### src/rtl/adc_seq_pkg.sv
// adc_seq_pkg: state encoding, default sizing and nbits clamp shared by the ADC sequencer
package adc_seq_pkg;
    localparam int MAX_BITS_DEF = 16;
    typedef enum logic [2:0] {IDLE, INIT, SAMP, COMP, UPDATE, DONE} seq_state_t;
    function automatic logic [4:0] clamp_nbits(input logic [4:0] n, input int max_bits);
        return (n == 5'd0) ? 5'd1 : (int'(n) > max_bits) ? 5'(max_bits) : n;
    endfunction
endpackage

### src/rtl/seq_phase_counter.sv
// seq_phase_counter: loadable down-counter timing one sequencer phase; a length of 0 behaves as 1
module seq_phase_counter #(
    parameter int LEN_W = 8
) (
    input  logic             clk,
    input  logic             rst,
    input  logic             load,
    input  logic [LEN_W-1:0] len,
    output logic             zero
);
    logic [LEN_W-1:0] cnt;
    // load len-1 on phase entry, then count down and park at zero
    always_ff @(posedge clk or posedge rst)
        if (rst) cnt <= '0;
        else if (load) cnt <= (len == '0) ? '0 : len - 1'b1;
        else if (cnt != '0) cnt <= cnt - 1'b1;
    assign zero = (cnt == '0);
endmodule

### src/rtl/adc_sequencer.sv
// adc_sequencer: SAR ADC phase timing master and MSB-first result capture; ADC_SEQ_CONTINUOUS_EN adds cont_mode for back-to-back conversions
module adc_sequencer
    import adc_seq_pkg::*;
#(
    parameter int MAX_BITS = MAX_BITS_DEF,
    parameter int LEN_W    = 8
) (
    input  logic                clk,
    input  logic                rst,
    input  logic                start,
    input  logic [LEN_W-1:0]    cfg_samp_len,
    input  logic [LEN_W-1:0]    cfg_comp_len,
    input  logic [LEN_W-1:0]    cfg_update_len,
    input  logic [4:0]          cfg_nbits,
    input  logic                comp_out,
`ifdef ADC_SEQ_CONTINUOUS_EN
    input  logic                cont_mode,
`endif
    output logic                seq_init,
    output logic                seq_samp,
    output logic                seq_comp,
    output logic                seq_update,
    output logic                busy,
    output logic [MAX_BITS-1:0] result,
    output logic                result_valid
);
    seq_state_t          state, nxt;
    logic [LEN_W-1:0]    samp_len, comp_len, update_len, len;
    logic [4:0]          nbits, bit_cnt;
    logic [MAX_BITS-1:0] work;
    logic                zero, load, accept, cont;

`ifdef ADC_SEQ_CONTINUOUS_EN
    assign cont = cont_mode;
`else
    assign cont = 1'b0;
`endif

    assign accept = (state == IDLE && start) || (state == DONE && cont);
    assign load   = (nxt != state) && (nxt == SAMP || nxt == COMP || nxt == UPDATE);
    assign len    = (nxt == SAMP) ? samp_len : (nxt == COMP) ? comp_len : update_len;

    seq_phase_counter #(.LEN_W(LEN_W)) u_phase (
        .clk  (clk),
        .rst  (rst),
        .load (load),
        .len  (len),
        .zero (zero)
    );

    // phase sequencing: each timed phase leaves when its counter reaches zero
    always_comb begin
        nxt = state;
        case (state)
            IDLE:    nxt = start ? INIT : IDLE;
            INIT:    nxt = SAMP;
            SAMP:    nxt = zero ? COMP : SAMP;
            COMP:    nxt = zero ? UPDATE : COMP;
            UPDATE:  nxt = zero ? ((bit_cnt == nbits - 5'd1) ? DONE : COMP) : UPDATE;
            DONE:    nxt = cont ? INIT : IDLE;
            default: nxt = IDLE;
        endcase
    end

    // state, outputs registered from the next state, config latch and result capture
    always_ff @(posedge clk or posedge rst) begin
        if (rst) begin
            state        <= IDLE;
            seq_init     <= 1'b0;
            seq_samp     <= 1'b0;
            seq_comp     <= 1'b0;
            seq_update   <= 1'b0;
            busy         <= 1'b0;
            result       <= '0;
            result_valid <= 1'b0;
            samp_len     <= '0;
            comp_len     <= '0;
            update_len   <= '0;
            nbits        <= 5'd1;
            bit_cnt      <= '0;
            work         <= '0;
        end else begin
            state        <= nxt;
            seq_init     <= (nxt == INIT);
            seq_samp     <= (nxt == SAMP);
            seq_comp     <= (nxt == COMP);
            seq_update   <= (nxt == UPDATE);
            busy         <= (nxt != IDLE);
            result_valid <= (state == DONE);
            if (state == DONE) result <= work;
            if (accept) begin
                samp_len   <= cfg_samp_len;
                comp_len   <= cfg_comp_len;
                update_len <= cfg_update_len;
                nbits      <= clamp_nbits(cfg_nbits, MAX_BITS);
                bit_cnt    <= '0;
                work       <= '0;
            end
            if (state == COMP && zero) work <= {work[MAX_BITS-2:0], comp_out};
            if (state == UPDATE && zero) bit_cnt <= bit_cnt + 5'd1;
        end
    end
endmodule

### config.mk
export PLATFORM = ihp-sg13g2
export DESIGN_NAME = adc_sequencer
export DESIGN_NICKNAME = d
export VERILOG_FILES = /design/src/rtl/adc_seq_pkg.sv /design/src/rtl/seq_phase_counter.sv /design/src/rtl/adc_sequencer.sv
export SDC_FILE = /design/constraint.sdc
export NUM_CORES = 1
export LEC_CHECK = 0
export ABC_CLOCK_PERIOD_IN_PS = 6000
export BUFFER_PORTS_ARGS = -buffer_cell sg13g2_buf_4
export CAP_MARGIN = 10
export CELL_PAD_IN_SITES_DETAIL_PLACEMENT = 1
export CELL_PAD_IN_SITES_GLOBAL_PLACEMENT = 1
export CORE_MARGIN = 20
export CORE_UTILIZATION = 51
export CTS_CLUSTER_DIAMETER = 100
export DETAILED_ROUTE_END_ITERATION = 12
export GPL_ROUTABILITY_DRIVEN = 1
export PLACE_DENSITY = 0.91
export SYNTH_ARGS = -nofsm -noshare
export SYNTH_HDL_FRONTEND = slang
export SYNTH_SLANG_ARGS = --single-unit
### constraint.sdc
create_clock -name clk -period 6 [get_ports clk]
set_clock_uncertainty 0.2 [all_clocks]
set_input_delay 1.2 -clock clk [delete_from_list [all_inputs] [get_ports clk]]
set_output_delay 1.2 -clock clk [all_outputs]
set_load 0.005 [all_outputs]
# After elaboration in Yosys (flattened, before gate mapping)
# Index checks and enable logic that the tools add are counted.
# classes
add_sub_neg	4
n_lt_le_gt_ge	1
muxes	17
n_reduce_logical	15
eq_ne	11
# op_table
operator	n
$mux 8	5
$mux 16	2
$mux 5	4
$logic_not 8->1	2
$sub 8x1->8 const B	2
$pmux 3 s5	1
$eq 3x2->1 const B	4
$eq 3x3->1 const B	3
$mux 3	3
$reduce_bool 8->1	1
$eq 3x1->1 const B	2
$reduce_bool 2->1	3
$add 5x1->5 const B	1
$eq 5x5->1	1
$gt 5x5->1 const B	1
$logic_not 5->1	1
$sub 5x1->5 const B	1
$logic_and 1x1->1	4
$logic_not 3->1	1
$ne 3x3->1	1
$reduce_bool 3->1	1
$logic_or 1x1->1	2
$mux 1	2
# word_totals
word_cells	63
in_bits	33
regBits	83

# Logic depth before layout (Yosys ltp)
# Gate-level depths: netlist of the first run.
# logic_depth
depth_word	11
mapped_depth	10

# Cells and area by module
# From an unflattened synthesis of the first run, not the netlist that was laid out.
# unflattened
cells_unflattened	331
area_unflattened_um2	6883.0
# by_module_without_submodules
mod	cells_per_inst	area_each_um2	seq_area_each_um2	instances
adc_sequencer	263	5894.3	3674.2	1
seq_phase_counter	68	988.7	391.9	1

# Worst setup path before layout of the first run
# No wires, ideal clock.
# synth_timing
kind	input to register
startpoint	input port start
endpoint	register u_phase.cnt[0]
stages	9
slack_ns	3.416
path_buffers	2
arrival_ns	2.262
setup_ns	0.122
path_cell_list	nand3_1 -> buf_2 -> inv_1 -> nor4_2 -> mux2_1 -> a221oi_1 -> nand3b_1 -> buf_2 -> o21ai_1
# synth_via
elab_chain_cells	8
# synth_rtl
item	line_no	rtl
start, declared	adc_sequencer.sv:10	input logic start,
$mux 1 *	adc_sequencer.sv:55	IDLE: nxt = start ? INIT : IDLE;
$pmux 3 s5 *	adc_sequencer.sv:54	case (state)
$eq 3x2->1	adc_sequencer.sv:40, adc_sequencer.sv:41	
$mux 8 (2 in series)	adc_sequencer.sv:41	assign len = (nxt == SAMP) ? samp_len : (nxt == COMP) ? comp_len : update_len;
$sub 8x1->8 or $logic_not 8->1 (tied branches)	seq_phase_counter.sv:15	else if (load) cnt <= (len == '0) ? '0 : len - 1'b1;
$mux 8 (2 in series)	seq_phase_counter.sv:15	
end signal, assigned	seq_phase_counter.sv:15	
end signal, assigned	seq_phase_counter.sv:16	else if (cnt != '0) cnt <= cnt - 1'b1;
end, declared	seq_phase_counter.sv:11	logic [LEN_W-1:0] cnt;
# Mark *: on every way between the ends. The rest lies on a longest branch, timed or not.
# A chain may end at the register's enable or synchronous reset.

# Final worst setup path of the first run
# Ends and elaborated chain as after synthesis.

==> summary.txt, run 1 <==
Run status
  – Outcome: finished, violations left
  – Failing checks: max-fanout violations

Worst setup path
  – Slowest CP cell: buf_1
  – CP Cell Sequence: buf_4 -> nand3_1 -> inv_1 -> nor4_2 -> buf_1 -> buf_1 -> mux2_1 -> mux2_1 -> o21ai_1
  – Max stage delay on crit path: 0.22 ns
  – CP Buf/Inv Count: 4
  – Family with the most delay on the worst path: buffers and inverters
  – Worst endpoint required time: 6.00 ns
  – Crit Path Class: in2reg
  – Worst EP arrival: 2.44 ns
  – Critical path launch point type: input port
  – Critical Path Fanout Max: 8
  – CP endpoint kind: register

Layout
  – Most common cell after layout, fill and taps aside: dfrbpq_1
  – Most frequent cells in the layout: dfrbpq_1 (83), o21ai_1 (62), buf_4 (55), inv_1 (42), mux2_1 (38)
  – Final #Nets: 524
  – P&R area growth vs syn: 17.96%
  – Fraction of final layout cells sized beyond drive strength 1: 0.1534
  – Fillcell total: 873
  – Utilization after layout: 0.6219
  – Ant. Diodes: 0
  – Final Cell Area: 0.008745 mm²
  – Fin cells: 502

Global route
  – Vias in the first global route: 3,419
  – First-pass GRT wire length: 23,310 µm
  – Largest net degree at the start of global routing: 17
  – Initial antenna violation count: 0
  – GR Overflow Total: 0
  – All-Layer GR Usage: 0.07938
  – Global-route Metal2 utilization: 0.2159
  – GR Util Metal4: 0
  – Global route hottest layer: Metal2
  – Global Route Metal3 Usage: 0.1141

Routing
  – Routed wire length per instance: 28.98 µm
  – 1st-iter DRT viols: 173
  – Pre-antenna DRT Iters: 4
  – # DRC: 0
  – Post-DRT Antenna Nets: 0
  – Total Wirelength: 14,550 µm
  – Detail-routed via count per cell: 6.432
  – Total number of vias: 3,229

Clock network
  – CTS buffer count: 17
  – # hold bufs at CTS: 0
  – CTS tree: done
  – Insertion delay to the later sink of the worst-skew pair: 0.34 ns
  – Setup Buffers After CTS: 0
  – Root Driver: buf_4
  – CTS sink cnt: 83
  – Max clock buf depth: 2
  – CTS H-tree depth: 4
  – CTS resizes: 0
  – Clock transition at path regs: 0.04 ns

Synth
  – Yosys warns: 1
  – Syn avg cell area: 18.35 µm²
  – Post-Syn Nets: 437
  – Cell Area, Synth: 0.007414 mm²
  – Sequential-to-total area share from yosys stat: 0.5485
  – Syn Inst Count: 404
  – Synth Register Bits: 83
  – Synth unique cells: 31

Floorplan
  – Io pins: 55
  – Core area: 0.01406 mm²
  – Initial Util: 0.5272
  – Core Rows: 31
  – Chip width: 160.6 µm
  – Chip height: 160.6 µm
  – DIE AREA: 0.02578 mm²
  – Tapcells: 0

Timing
  – Pins over their fanout limit: 1
  – Setup TNS: 0 ns
  – RSZ-0062 raised after global routing: false
  – Hold_ws: 0.08942 ns
  – Fin crit period: 2.436 ns
  – Fmax: 410.6 MHz
  – Max_slew headroom: 0.8266
  – Final worst slack: 3.564 ns
  – Tcrit/Tclk final: 0.4060
  – Pins over their slew limit: 0
  – Setup Viol. Count Final: 0
  – Final Hold Fails: 0
  – Worst-margin pin slew: 0.4349 ns

Place
  – # placed instances: 472
  – Buffers added on ports: 54
  – DP Worst Slack: 3.219 ns
  – Gpl congestion: 0.5197
  – DP Area: 0.008283 mm²
  – Post-DP HPWL: 10,510 µm

Flow run
  – Number of max-cap violations: 0

Power
  – Leakage Power: 340.5 nW
  – Pwr dens: 219.9 mW/mm²
  – Total power: 1.923 mW
  – Worst VDD drop: 1845 µV

Worst hold path
  – Worst Hold Class: reg2reg
==> per-layer routing <==
layer   vias up  share of wire  routed length [µm]
Metal4        0          0.018                 265
Metal5        -              0                   0
Metal1     1662              -                   -
Metal2     1528           0.57                8228
Metal3       39           0.42                6051
==> power breakdown <==
group	internal, mW	switching, mW
Combinational	0.245	0.225
Sequential	0.980	0.113
Clock	0.208	0.152
Total	1.43	0.490
==> sequential cells by signal, summed over array words and instances (netlist names) <==
name,count
bit_cnt,5
busy,1
comp_len,8
nbits,5
result,16
result_valid,1
samp_len,8
seq_comp,1
seq_init,1
seq_samp,1
seq_update,1
state,3
u_phase.cnt,8
update_len,8
work,16
==> worst min-delay path: stages, from the launching register on <==
cell and delay (ns):
dfrbpq_1 0.18, nand3_1 0.04, o21ai_1 0.04
==> cell type report <==
type	instances	area, µm²	share of cell area
clock inverters	13	70.76	0.008091
multi-input cells	271	3021	0.3454
repair buffers	89	1038	0.1187
flip-flops and latches	83	4066	0.4649
inverters	29	157.9	0.01805
clock buffers	17	391.9	0.04481
==> cell families after synthesis <==
family,count (synthesis),synth area share
simple gates,134,0.1769
compound gates,86,0.1121
flops,83,0.5485
buf+inv,50,0.04405
mux,38,0.09300
xor+xnor,13,0.02545
==> cells in the mapped netlist <==
cell type  number  share of area
nand2b_1       13          0.016
or2_1           2         0.0024
a221oi_1        4         0.0078
or3_1           2         0.0034
mux2_1         38          0.093
nor2_2          2         0.0029
a22oi_1         2         0.0029
nor2b_1        12          0.015
dfrbpq_1       83           0.55
a21oi_1        11          0.013
nand3_1        24          0.029
o21ai_1        62          0.076
nand3b_1        6          0.010
and4_1          4         0.0078
nand4_1         4         0.0059
xor2_1          6          0.012
or4_1           8          0.016
nor3_1         13          0.016
inv_1          29          0.021
nor4_1          3         0.0044
buf_1          15          0.015
xnor2_1         7          0.014
and2_1          1         0.0012
buf_4           1         0.0020
a21o_1          7          0.012
buf_2           5         0.0061
nor3_2          1         0.0022
and3_1          1         0.0017
nand2_1        26          0.025
nor2_1          9         0.0088
nor4_2          3         0.0088
==> final timing paths <==
check	cells past startpoint	start	slack, ns	endpoint
worst max-delay path	9	start	3.56	u_phase.cnt[0]
worst min-delay path	2	work[8]	0.09	work[8]
worst max register to register	9	u_phase.cnt[2]	3.95	u_phase.cnt[0]
worst min register to register	2	work[8]	0.09	work[8]
max in group asynchronous	5	rst	3.87	work[14]
min in group asynchronous	2	rst	0.97	u_phase.cnt[7]
No activity file was read; power rests on OpenSTA's default activity.
==> run 2, diff against run 1 <==
Settings changed: ABC_CLOCK_PERIOD_IN_PS 6000 to 2200, CORE_UTILIZATION 51 to 42, PLACE_DENSITY 0.91 to 0.8.
Clock period 6 ns to 2.2 ns, I/O delays scaled along.
==> run 2 against run 1 <==
First-iteration DRC count shrank 29%. The run still ends with max-fanout violations unresolved. Critical path type is now reg2reg. Combinational power grew to 2.7 times the previous value. Highest routed layer is now Metal5. Non-clock buffer count grew 5. Final area grew 0.46%.
==> summary.txt, run 2 (same netlist as run 1, synthesis figures left out) <==
Timing
  – Worst-margin pin slew: 0.4208 ns (was 0.4349 ns)
  – Final Hold Fails: 0 (unchanged)
  – RSZ-0062 raised after global routing: false (unchanged)
  – Fmax: 499.7 MHz
  – Pins over their fanout limit: 1 (unchanged)
  – Max_slew headroom: 0.8322 (was 0.8266)
  – Fin crit period: 2.001 ns
  – Setup TNS: 0 ns (unchanged)
  – Setup Viol. Count Final: 0 (unchanged)
  – Final worst slack: 0.1988 ns (was 3.564 ns)
  – Pins over their slew limit: 0 (unchanged)
  – Tcrit/Tclk final: 0.9096
  – Hold_ws: 0.07387 ns (was 0.08942 ns)

Layout
  – Most common cell after layout, fill and taps aside: dfrbpq_1 (unchanged)
  – P&R area growth vs syn: 18.50% (was 17.96%)
  – Fin cells: 507 (was 502)
  – Ant. Diodes: 0 (unchanged)
  – Top flop regs: result x16, work x16 (unchanged)
  – Fraction of final layout cells sized beyond drive strength 1: 0.1558 (was 0.1534)
  – Utilization after layout: 0.5160 (was 0.6219)
  – Most frequent cells in the layout: dfrbpq_1 (83), o21ai_1 (62), buf_4 (55), inv_1 (41), buf_1 (39) (was dfrbpq_1 (83), o21ai_1 (62), buf_4 (55), inv_1 (42), mux2_1 (38))
  – Final #Nets: 529 (was 524)
  – Fillcell total: 1,110 (was 873)

Floorplan
  – DIE AREA: 0.02988 mm² (was 0.02578 mm²)
  – Chip width: 172.9 µm (was 160.6 µm)
  – Core area: 0.01703 mm² (was 0.01406 mm²)
  – Initial Util: 0.4354 (was 0.5272)
  – Chip height: 172.9 µm (was 160.6 µm)
  – Tapcells: 0 (unchanged)
  – Io pins: 55 (unchanged)
  – Core Rows: 34 (was 31)

Place
  – Post-DP HPWL: 10,670 µm (was 10,510 µm)
  – Buffers added on ports: 54 (unchanged)
  – # placed instances: 477 (was 472)
  – DP Worst Slack: 0.1752 ns (was 3.219 ns)
  – Gpl congestion: 0.5122 (was 0.5197)

Global route
  – Vias in the first global route: 3,359 (was 3,419)
  – All-Layer GR Usage: 0.06407 (was 0.07938)
  – GR Overflow Total: 0 (unchanged)
  – First-pass GRT wire length: 22,150 µm (was 23,310 µm)
  – Initial antenna violation count: 0 (unchanged)
  – Largest net degree at the start of global routing: 17 (unchanged)

Routing
  – Total Wirelength: 13,730 µm (was 14,550 µm)
  – 1st-iter DRT viols: 123 (was 173)
  – Detail-routed via count per cell: 6.260 (was 6.432)
  – Routed wire length per instance: 27.08 µm (was 28.98 µm)
  – Total number of vias: 3,174 (was 3,229)
  – # DRC: 0 (unchanged)
  – Pre-antenna DRT Iters: 4 (unchanged)
  – Post-DRT Antenna Nets: 0 (unchanged)

Clock network
  – Setup Buffers After CTS: 0 (unchanged)
  – Insertion delay to the later sink of the worst-skew pair: 0.34 ns (about the same)
  – Root Driver: buf_4 (unchanged)
  – Max clock buf depth: 2 (unchanged)
  – CTS sink cnt: 83 (unchanged)
  – Clock transition at path regs: 0.03 ns (was 0.04 ns)
  – CTS buffer count: 17 (unchanged)
  – CTS tree: done (unchanged)
  – CTS H-tree depth: 4 (unchanged)
  – # hold bufs at CTS: 0 (unchanged)
  – CTS resizes: 0 (unchanged)

Power
  – Pwr dens: 593.1 mW/mm² (was 219.9 mW/mm²)
  – Leakage Power: 520.0 nW (was 340.5 nW)
  – Worst VDD drop: 6347 µV (was 1845 µV)

Run status
  – Failing checks: max-fanout violations (unchanged)
  – Outcome: finished, violations left (unchanged)

Worst hold path
  – Worst Hold Class: in2reg (was reg2reg)

Flow run
  – Number of max-cap violations: 0 (unchanged)

Worst setup path
  – Worst EP arrival: 2.01 ns (was 2.44 ns)
  – CP endpoint kind: register (unchanged)
  – Critical path launch point type: register (was input port)
  – Worst endpoint required time: 2.21 ns (was 6.00 ns)
  – Critical Path Fanout Max: 8 (unchanged)
  – Crit Path Class: reg2reg (was in2reg)
-- run 2: per-stage QoR --
step | cell area, µm² | power (mW)
after CTS | 8785 | 5.243
after detailed placement | 8323 | 4.246
after floorplan | 7415 | 3.878
after global placement | 8323 | 4.162
final | 8785 | 5.210
after global routing | 8785 | 5.489
-- run 2: cell type report --
cell class                 count  area, µm²  area share
clock inverter                13      70.76    0.008055
sequential                    83       4066      0.4628
inverter                      29      159.7     0.01817
clock buffer                  17      391.9     0.04461
timing repair buffer          94       1076      0.1225
multi-input combinational    271       3021      0.3439
-- run 2: final timing paths --
check                      slack [ns]               from  cells after the start             end
max                              0.20     u_phase.cnt[1]                      7  u_phase.cnt[3]
min                              0.07  cfg_update_len[7]                      3   update_len[7]
max reg2reg                      0.20     u_phase.cnt[1]                      7  u_phase.cnt[3]
min reg2reg                      0.08         result[12]                      2      result[12]
max in group asynchronous        1.12                rst                      4       result[8]
min in group asynchronous        0.19                rst                      2      bit_cnt[4]
-- run 2: worst max-delay path, stage by stage, from the launching register on --
cell and delay (ns):
dfrbpq_1 0.22, or4_1 0.30, nor2_2 0.11, nand3_1 0.27
or3_1 0.31, a221oi_1 0.19, nand3b_1 0.18, o21ai_1 0.09
-- run 2: metal layers --
metal	routed length, µm	global-route usage
Metal2	7412	0.1612
Metal3	6112	0.1013
Metal4	194	0.0009016
Metal5	9	0
-- run 2: power breakdown --
group | switching, mW | total (mW) | internal, mW
combinational | 0.589 | 1.26 | 0.673
sequential | 0.288 | 2.96 | 2.67
clock | 0.420 | 0.987 | 0.566
total | 1.30 | 5.21 | 3.91
==> run 3, diff against run 2 <==
Settings changed: PLACE_DENSITY 0.8 to default, PLACE_DENSITY_LB_ADDON from default to 0.1.
==> run 3 against run 2 <==
The flow still finishes with violations (max-fanout violations). Sequential cell count is the same. Via count fell by 2.4%. Total power decreased by 0.62%. Global-route usage fell by 0.27 points. Non-clock buffer count shrank 2. Final area down 0.10%. Sequential power hardly changed. Register-to-register slack gained 0.02 ns. Utilization decreased by 0.053 points. Combinational power about the same. Sequential share of layout area is essentially flat. Setup slack gained 0.024 ns. Largest power group unchanged. Highest routed layer is now Metal4.
==> summary.txt, run 3 (same netlist as run 1, synthesis figures left out) <==
Power
  – Worst VDD drop: 4464 µV (was 6347 µV)
  – Pwr dens: 590.0 mW/mm² (was 593.1 mW/mm²)
  – Leakage Power: 523.9 nW (was 520.0 nW)

Floorplan
  – Core Rows: 34 (unchanged)
  – Core area: 0.01703 mm² (unchanged)
  – Io pins: 55 (unchanged)
  – DIE AREA: 0.02988 mm² (unchanged)
  – Chip width: 172.9 µm (unchanged)
  – Tapcells: 0 (unchanged)
  – Chip height: 172.9 µm (unchanged)
  – Initial Util: 0.4354 (unchanged)

Layout
  – Most frequent cells in the layout: dfrbpq_1 (83), o21ai_1 (62), buf_4 (56), inv_1 (41), mux2_1 (38) (was dfrbpq_1 (83), o21ai_1 (62), buf_4 (55), inv_1 (41), buf_1 (39))
  – Top flop regs: result x16, work x16 (unchanged)
  – Footprint of the multi-input gates: 0.003021 mm² (unchanged)
  – Fraction of final layout cells sized beyond drive strength 1: 0.1564 (was 0.1558)
  – Utilization after layout: 0.5155 (was 0.5160)
  – P&R area growth vs syn: 18.38% (was 18.50%)
  – Final #Nets: 527 (was 529)
  – Most common cell after layout, fill and taps aside: dfrbpq_1 (unchanged)
  – Ant. Diodes: 0 (unchanged)
  – FF/Latch Area: 0.004066 mm² (unchanged)
  – Fillcell total: 1,102 (was 1,110)

Timing
  – Fin crit period: 1.978 ns (was 2.001 ns)
  – Final Hold Fails: 0 (unchanged)
  – Pins over their slew limit: 0 (unchanged)
  – Setup TNS: 0 ns (unchanged)
  – Hold_ws: 0.08363 ns (was 0.07387 ns)
  – Tcrit/Tclk final: 0.8989 (was 0.9096)
  – Worst-margin pin slew: 0.3950 ns (was 0.4208 ns)
  – Fmax: 505.7 MHz (was 499.7 MHz)
  – Setup Viol. Count Final: 0 (unchanged)
  – Pins over their fanout limit: 1 (unchanged)
  – RSZ-0062 raised after global routing: false (unchanged)
  – Max_slew headroom: 0.8425 (was 0.8322)

Clock network
  – CTS resizes: 0 (unchanged)
  – Setup Buffers After CTS: 0 (unchanged)
  – CTS sink cnt: 83 (unchanged)
  – Max clock buf depth: 2 (unchanged)
  – CTS buffer count: 17 (unchanged)
  – Insertion delay to the later sink of the worst-skew pair: 0.33 ns (was 0.34 ns)
  – # hold bufs at CTS: 0 (unchanged)
  – CTS H-tree depth: 4 (unchanged)
  – Clock transition at path regs: 0.03 ns (about the same)
  – Root Driver: buf_4 (unchanged)
  – CTS tree: done (unchanged)

Worst hold path
  – Worst Hold Class: in2reg (unchanged)

Routing
  – Detail-routed via count per cell: 6.133 (was 6.260)
  – Total number of vias: 3,097 (was 3,174)
  – Pre-antenna DRT Iters: 4 (unchanged)
  – Post-DRT Antenna Nets: 0 (unchanged)
  – Routed wire length per instance: 26.02 µm (was 27.08 µm)
  – Total Wirelength: 13,140 µm (was 13,730 µm)
  – # DRC: 0 (unchanged)
  – 1st-iter DRT viols: 114 (was 123)

Run status
  – Outcome: finished, violations left (unchanged)
  – Failing checks: max-fanout violations (unchanged)

Global route
  – All-Layer GR Usage: 0.06137 (was 0.06407)
  – GR Overflow Total: 0 (unchanged)
  – Largest net degree at the start of global routing: 17 (unchanged)
  – Vias in the first global route: 3,386 (was 3,359)
  – First-pass GRT wire length: 21,330 µm (was 22,150 µm)
  – Initial antenna violation count: 0 (unchanged)

Worst setup path
  – Critical path launch point type: register (unchanged)
  – Worst EP arrival: 1.98 ns (was 2.01 ns)
  – Critical Path Fanout Max: 8 (unchanged)
  – CP endpoint kind: register (unchanged)
  – Crit Path Class: reg2reg (unchanged)
  – Worst endpoint required time: 2.20 ns (was 2.21 ns)

Place
  – Buffers added on ports: 54 (unchanged)
  – Post-DP HPWL: 10,190 µm (was 10,670 µm)
  – Gpl congestion: 0.4994 (was 0.5122)

Flow run
  – Number of max-cap violations: 0 (unchanged)
## run 3: cell count changes in the layout (fill, tap and decap cells not counted), sizes merged
cell / change
buf: -2
## run 3: final timing paths
kind / depth (start not counted) / start / slack (ns) / end
worst max register to register: 7 / u_phase.cnt[2] / 0.22 / u_phase.cnt[0]
max in group asynchronous: 4 / rst / 1.15 / result[15]
worst min register to register: 2 / result[5] / 0.08 / result[5]
min in group asynchronous: 3 / rst / 0.33 / comp_len[5]
worst min-delay path: 3 / cfg_update_len[7] / 0.08 / update_len[7]
worst max-delay path: 7 / u_phase.cnt[2] / 0.22 / u_phase.cnt[0]
## run 3: area by class of cell
cell class                 count  area share
clock buffer                  17     0.04466
clock inverter                13    0.008063
inverter                      29     0.01819
timing repair buffer          92      0.1216
sequential                    83      0.4633
multi-input combinational    271      0.3442
## run 3: metrics by stage
stage / cells / cell area, µm² / total power [mW] / worst slack, ns
floorplan: 404 / 7415 / 3.878 / 0.3757
global placement: 475 / 8314 / 4.189 / 0.2983
detailed placement: 475 / 8314 / 4.231 / 0.2405
CTS: 505 / 8776 / 5.227 / 0.2177
global route: 505 / 8776 / 5.470 / 0.04734
finish: 505 / 8776 / 5.178 / 0.2224
## run 3: worst max-delay path, cell delays in order, from the launching register on
cell	delay, ns
dfrbpq_1	0.21
nor4_2	0.28
a21oi_1	0.15
nor4_2	0.34
mux2_1	0.22
a221oi_1	0.05
nand3b_1	0.27
o21ai_1	0.14
## run 3: metal layers
metal | global-route usage | wire [µm] | vias to the layer above
Metal1 | - | - | 1676
Metal2 | 0.1530 | 7114 | 1394
Metal3 | 0.09878 | 5852 | 27
Metal4 | 0 | 172 | 0
Metal5 | 0 | 0 | -
## run 3: report_power, final
group / internal (mW) / switching [mW]
Clock: 0.566 / 0.408
Combinational: 0.671 / 0.578
Sequential: 2.67 / 0.282
